## config.mk

```make
export PLATFORM = asap7
export DESIGN_NAME = axis_block_mean_subtractor
export DESIGN_NICKNAME = d
export VERILOG_FILES = /design/src/rtl/axis_block_mean_subtractor.sv
export SDC_FILE = /design/constraint.sdc
export NUM_CORES = 2
export LEC_CHECK = 0
export ABC_AREA = 0
export BUFFER_PORTS_ARGS = -buffer_cell BUFx2_ASAP7_75t_R
export CORE_ASPECT_RATIO = 1.75
export CORE_MARGIN = 1
export CORE_UTILIZATION = 46
export CORNER = BC
export DETAILED_ROUTE_END_ITERATION = 10
export REMOVE_ABC_BUFFERS = 1
export SKIP_LAST_GASP = 1
export SYNTH_ARGS = -nofsm -noshare
export SYNTH_HDL_FRONTEND = slang
export SYNTH_SLANG_ARGS = --single-unit
```

## constraint.sdc

```tcl
# times in ps, capacitances in fF
create_clock -name clk -period 400 [get_ports clk]
set_input_delay 0 -clock clk [delete_from_list [all_inputs] [get_ports clk]]
set_output_delay 0 -clock clk [all_outputs]
set_load 2 [all_outputs]
```

## src/rtl/axis_block_mean_subtractor.sv

```systemverilog
// -----------------------------------------------------------------------------
// axis_block_mean_subtractor
//
// Collects a block of 2^BLOCK_SIZE_LOG samples from an AXI-Stream input,
// computes the block mean (floor division), then replays every sample minus
// that mean, in arrival order, with output_last on the final sample. A single
// block buffer is used, so the load and emit phases strictly alternate.
//
// Parameters:
//   DATA_WIDTH      input sample width
//   BLOCK_SIZE_LOG  log2 of samples per block (1..12)
//   IS_SIGNED       1 = samples are two's complement, 0 = unsigned
//
// Ports:
//   clk           clock, rising edge
//   rst           asynchronous, active-high reset
//   input_valid   AXIS input valid
//   input_ready   AXIS input ready (high only while loading)
//   input_data    input sample, DATA_WIDTH bits
//   output_valid  AXIS output valid (registered)
//   output_ready  AXIS output ready
//   output_data   signed (sample - mean), DATA_WIDTH+1 bits
//   output_last   high with the final sample of each block
// -----------------------------------------------------------------------------
`timescale 1ns/1ps

module axis_block_mean_subtractor #(
  parameter int unsigned DATA_WIDTH     = 16,
  parameter int unsigned BLOCK_SIZE_LOG = 8,
  parameter bit          IS_SIGNED      = 1'b0
) (
  input  logic                  clk,
  input  logic                  rst,
  input  logic                  input_valid,
  output logic                  input_ready,
  input  logic [DATA_WIDTH-1:0] input_data,
  output logic                  output_valid,
  input  logic                  output_ready,
  output logic [DATA_WIDTH:0]   output_data,
  output logic                  output_last
);

  localparam int unsigned DEPTH = 1 << BLOCK_SIZE_LOG;
  localparam int unsigned ACC_W = DATA_WIDTH + BLOCK_SIZE_LOG;

  localparam logic [BLOCK_SIZE_LOG-1:0] LAST_IDX = BLOCK_SIZE_LOG'(DEPTH - 1);
  localparam logic [BLOCK_SIZE_LOG-1:0] IDX_ONE  = BLOCK_SIZE_LOG'(1);

  typedef enum logic [1:0] {
    S_LOAD,
    S_MEAN,
    S_EMIT
  } state_t;

  // Control and accumulation state
  state_t                    r_state;
  logic                      r_in_ready;
  logic [BLOCK_SIZE_LOG-1:0] r_count;
  logic [ACC_W-1:0]          r_acc;
  logic [DATA_WIDTH-1:0]     r_mean;

  // Block buffer and its synchronous read register
  logic [DATA_WIDTH-1:0]     r_mem [DEPTH];
  logic [DATA_WIDTH-1:0]     r_rd_data;

  // Read stage bookkeeping: r_rd_valid marks r_rd_data as holding a sample
  // not yet moved to the output register; it doubles as the skid entry.
  logic                      r_rd_valid;
  logic                      r_rd_last;
  logic                      r_rd_more;
  logic [BLOCK_SIZE_LOG-1:0] r_rd_idx;

  // Registered output stage
  logic                      r_out_valid;
  logic                      r_out_last;
  logic [DATA_WIDTH:0]       r_out_data;

  logic                      w_in_fire;
  logic                      w_out_fire;
  logic                      w_out_load;
  logic                      w_rd_en;
  logic                      w_in_sign;
  logic                      w_rd_sign;
  logic                      w_mean_sign;
  logic [ACC_W-1:0]          w_in_ext;
  logic [DATA_WIDTH:0]       w_diff;

  assign w_in_fire  = input_valid & r_in_ready;
  assign w_out_fire = r_out_valid & output_ready;

  // The output register takes a new sample when it is empty or being drained.
  assign w_out_load = r_rd_valid & (~r_out_valid | output_ready);

  // Index 0 is fetched in MEAN; during EMIT a read is issued only when the
  // read register is free or is being emptied this cycle, so it never
  // overwrites a sample still waiting for the output stage.
  assign w_rd_en = (r_state == S_MEAN) |
                   ((r_state == S_EMIT) & r_rd_more & (~r_rd_valid | w_out_load));

  // Sign bits for extension; forced to zero for unsigned samples.
  assign w_in_sign   = IS_SIGNED & input_data[DATA_WIDTH-1];
  assign w_rd_sign   = IS_SIGNED & r_rd_data[DATA_WIDTH-1];
  assign w_mean_sign = IS_SIGNED & r_mean[DATA_WIDTH-1];

  assign w_in_ext = {{BLOCK_SIZE_LOG{w_in_sign}}, input_data};
  assign w_diff   = {w_rd_sign, r_rd_data} - {w_mean_sign, r_mean};

  // ---------------------------------------------------------------------------
  // Phase FSM, accumulator and mean register
  // ---------------------------------------------------------------------------
  // NOTE: all clocked state uses non-blocking assignments so every register
  // samples pre-edge values, independent of statement order.
  always_ff @(posedge clk or posedge rst) begin
    if (rst) begin
      r_state    <= S_LOAD;
      r_in_ready <= 1'b1;
      r_count    <= '0;
      r_acc      <= '0;
      r_mean     <= '0;
    end else begin
      case (r_state)
        S_LOAD: begin
          if (w_in_fire) begin
            r_acc   <= r_acc + w_in_ext;
            r_count <= r_count + IDX_ONE;
            if (r_count == LAST_IDX) begin
              r_state    <= S_MEAN;
              r_in_ready <= 1'b0;
            end
          end
        end
        S_MEAN: begin
          // Dropping the top BLOCK_SIZE_LOG bits of the shifted sum removes
          // exactly the bits where logical and arithmetic shifts differ, so
          // this is floor(acc / 2^BLOCK_SIZE_LOG) for both sample encodings.
          r_mean  <= DATA_WIDTH'(r_acc >> BLOCK_SIZE_LOG);
          r_acc   <= '0;
          r_count <= '0;
          r_state <= S_EMIT;
        end
        S_EMIT: begin
          if (w_out_fire && r_out_last) begin
            r_state    <= S_LOAD;
            r_in_ready <= 1'b1;
          end
        end
        default: begin
          r_state    <= S_LOAD;
          r_in_ready <= 1'b1;
        end
      endcase
    end
  end

  // ---------------------------------------------------------------------------
  // Block buffer: single port, writes only in LOAD, reads only in MEAN/EMIT
  // ---------------------------------------------------------------------------
  // NOTE: the buffer and its read register carry no reset so they map onto
  // block RAM; r_rd_valid qualifies the read data instead.
  always_ff @(posedge clk) begin
    if (w_in_fire) begin
      r_mem[r_count] <= input_data;
    end
    if (w_rd_en) begin
      r_rd_data <= r_mem[r_rd_idx];
    end
  end

  // ---------------------------------------------------------------------------
  // Read stage control
  // ---------------------------------------------------------------------------
  always_ff @(posedge clk or posedge rst) begin
    if (rst) begin
      r_rd_valid <= 1'b0;
      r_rd_last  <= 1'b0;
      r_rd_more  <= 1'b0;
      r_rd_idx   <= '0;
    end else if (w_rd_en) begin
      r_rd_valid <= 1'b1;
      r_rd_last  <= (r_rd_idx == LAST_IDX);
      r_rd_more  <= (r_rd_idx != LAST_IDX);
      r_rd_idx   <= r_rd_idx + IDX_ONE;  // wraps to 0 after the final sample
    end else if (w_out_load) begin
      r_rd_valid <= 1'b0;
    end
  end

  // ---------------------------------------------------------------------------
  // Output register: holds data/last/valid while stalled
  // ---------------------------------------------------------------------------
  always_ff @(posedge clk or posedge rst) begin
    if (rst) begin
      r_out_valid <= 1'b0;
      r_out_last  <= 1'b0;
      r_out_data  <= '0;
    end else if (w_out_load) begin
      r_out_valid <= 1'b1;
      r_out_last  <= r_rd_last;
      r_out_data  <= w_diff;
    end else if (output_ready) begin
      r_out_valid <= 1'b0;
      r_out_last  <= 1'b0;
    end
  end

  assign input_ready  = r_in_ready;
  assign output_valid = r_out_valid;
  assign output_data  = r_out_data;
  assign output_last  = r_out_last;

endmodule

```

==> results.ini <==
[clocking]
root_buffer=BUFx24
cts_tree=done
cts_buffers=198
htree_num_levels=4
clkTransAtPathRegs_ps=17
clock_sinks=4193
clockBufferDepth=4
clock_latency_ps=122

[timing]
clock.fmax_ghz=2.440
fin_crit_ps=409.9
tightest_slew_ps=314.7
rsz0062_at_grt=yes
drv_slew=0
finalCritPeriodShare_pct=102.5
slew_headroom_pct=1.653
final-setup-viol-count=12
finClkSkew_ps=14.02
fin_ws_ps=-9.903
final-hold-violation-count=0
fin_setup_tns_ps=-47.80

[synthesis]
synthArstFlopShare_pct=1.932
avgSynthCellArea_um2=0.1270
synth_ff_type=DFFHQNx1
synthesis.area_um2=2852
syn_inst=22460
yosysUniqueCellTypes=43
ys_warn_count=1
ys_seq_area_share_pct=43.12
synth_seq_cells=4193

[global_route]
grt_max_degree=87
grt_pass1_vias=169700
grt_pass1_wl_mm=112.4
grt_util_all_layers_pct=14.20
overflow=0

[flow_run]
maxCapViolCount=0

[finish]
syn2layout_area_growth_pct=3.600
antenna_cells=0
fin_area_um2=2954
most-common-layout-cells=AO21x1, NOR2x1, DFFHQNx1
finalNetCount=21660
layout-drive-gt1-share_pct=21.88
layout_commonest_cell=AO21x1

[detailed_routing]
drcViolationCount=0
drt-total-wl_mm=80.72
dr.pass1.iters=5
wire_per_inst_um=3.517
drtAntennaViolNets=0
wirelength_m2_mm=27.77
vias=196100
vias_per_cell=8.545
wl_m4_mm=6.158
wl_m3_mm=43.78
first_iter_violations=4195

[critical_path]
reg2reg_depth=14
cp-end-kind=flip-flop
start_kind=flip-flop
crit_type=flip-flop to flip-flop
startpoint=r_rd_idx[0]
critical_path_arrival_ps=520
cp.required_ps=510
crit_fanout=17
rr_startpoint=r_rd_idx[0]

[worst_hold_path]
hold_class=primary input to flip-flop
holdPathStages=10
worstHoldStart=input_data[12]

[power]
p_leak_nw=2113
power_density_nw_per_um2=13790
peakVddDrop_v=0.01573
p_total_mw=40.74

[floorplan]
pin_count=40
core_um2=6180
dieArea_um2=6531
die_x_um=61.52
rows=385
die_h_um=106.2
initial_core_util_pct=46.14

[placement]
io_buffers=39
placed_area_um2=2825
hpwlAfterDp_mm=52.52
gp_congestion=0.6027
dp_slack_ps=-4.717

[status]
violations=setup timing
status=finished, violations left

## cell families after synthesis
logic type                 count (synthesis)  synth area share [%]
AOI/OAI and AO/OA                       8107                 27.45
and+or+nand+nor                         7339                 22.53
xor gates and xnor gates                  54                0.3037
adders and majority gates                 12               0.06033
DFF                                     4193                 43.12
buffers and inverters                   2750                 6.531
other                                      1              0.001534
## report_power, final
part	switching, mW	internal, mW
clock	5.76	8.23
combinational	2.82	3.44
sequential	1.37	19.1
## worst paths after layout
path	to	slack (ps)
min in group asynchronous	input_ready	44
hold / removal	r_acc[13]	27
hold reg to reg	r_acc[1]	39
setup reg to reg	r_rd_data[15]	-10
setup / recovery	r_rd_data[15]	-10
max in group asynchronous	r_count[1]	261
## routing by layer
layer | part of all wire (%) | global-route usage [%]
M7 | 0.079 | 0.09092
M6 | 0.0037 | 0.005722
M5 | 3.6 | 3.284
M4 | 7.6 | 1.988
M3 | 54 | 33.18
M2 | 34 | 29.61
## timing repair
item | in CTS | in global routing
endpoints found under the setup margin | 7 | 12
hold buffers | 177 | 0
setup buffers | 0 | 2
endpoints found under the hold margin | 3829 | 0
pin swaps | 0 | 1
resized for setup | 8 | 6
cloned | 0 | 4
## Yosys cell counts, drive strengths merged (2+ instances only)
library cell / n / area [µm²]
AO21: 6110 / 534.5
NOR2: 4136 / 361.8
DFFHQN: 4112 / 1199
BUF: 2215 / 162.8
AND2: 1797 / 157.2
OA211: 874 / 101.9
NAND2: 661 / 57.82
INV: 535 / 23.44
OR2: 312 / 27.29
AND3: 259 / 22.66
OAI22: 255 / 37.18
AOI21: 234 / 27.29
AO221: 183 / 26.68
OA21: 178 / 18.17
OAI21: 151 / 17.61
OR3: 150 / 13.12
DFFASRHQN: 81 / 30.71
OA33: 49 / 7.144
AOI211: 45 / 7.873
XNOR2: 36 / 5.774
XOR2: 18 / 2.887
AND4: 11 / 1.123
AO22: 11 / 1.443
MAJ: 10 / 1.312
OR4: 10 / 1.021
AOI22: 5 / 0.7290
AO32: 3 / 0.3499
OA221: 3 / 0.6998
FA: 2 / 0.4082
OA31: 2 / 0.4374
## through the flow
step                hold slack (ps)  utilization [%]  instances
global placement              14.70            45.71      22410
floorplan                    -4.337                -      20320
detailed placement            14.52            45.72      22410
global route                  23.83            47.81      22950
CTS                         0.01464            47.78      22950
finish                        26.95            47.81      22950
## sequential cells by signal, indices dropped and copies added (netlist names)
name,flops
output_last,1
r_rd_last,1
r_mem,4096
r_count,8
r_state,2
output_data,17
r_acc,24
r_rd_data,16
r_rd_idx,8
output_valid,1
r_rd_valid,1
input_ready,1
r_mean,16
r_rd_more,1
## layout make-up
| cell class | instances | area, µm² |
|---|---|---|
| clock buffers | 322 | 109.8 |
| clock inverters | 38 | 4.636 |
| fillers | 30690 | 3226 |
| inverters | 535 | 23.84 |
| multi-input cells | 15510 | 1436 |
| flip-flops and latches | 4193 | 1230 |
| well taps | 1157 | 33.74 |
| tie cells | 81 | 3.543 |
| repair buffers | 1114 | 113.1 |
| repair inverters | 1 | 0.1166 |
## critical path: stages (launching register included)
cell and delay [ps]:
DFFASRHQNx1 50, BUFx6f 22, INVx13 26, BUFx6f 28
BUFx3 19, BUFx6f 18, BUFx6f 20, AO21x1 18
AOI21x1 7, AO221x1 24, OA211x2 27, OA33x2 30
AND2x2 18, OA21x2 16, AO21x1 14
Note: power is estimated with default switching activity, not from simulation.
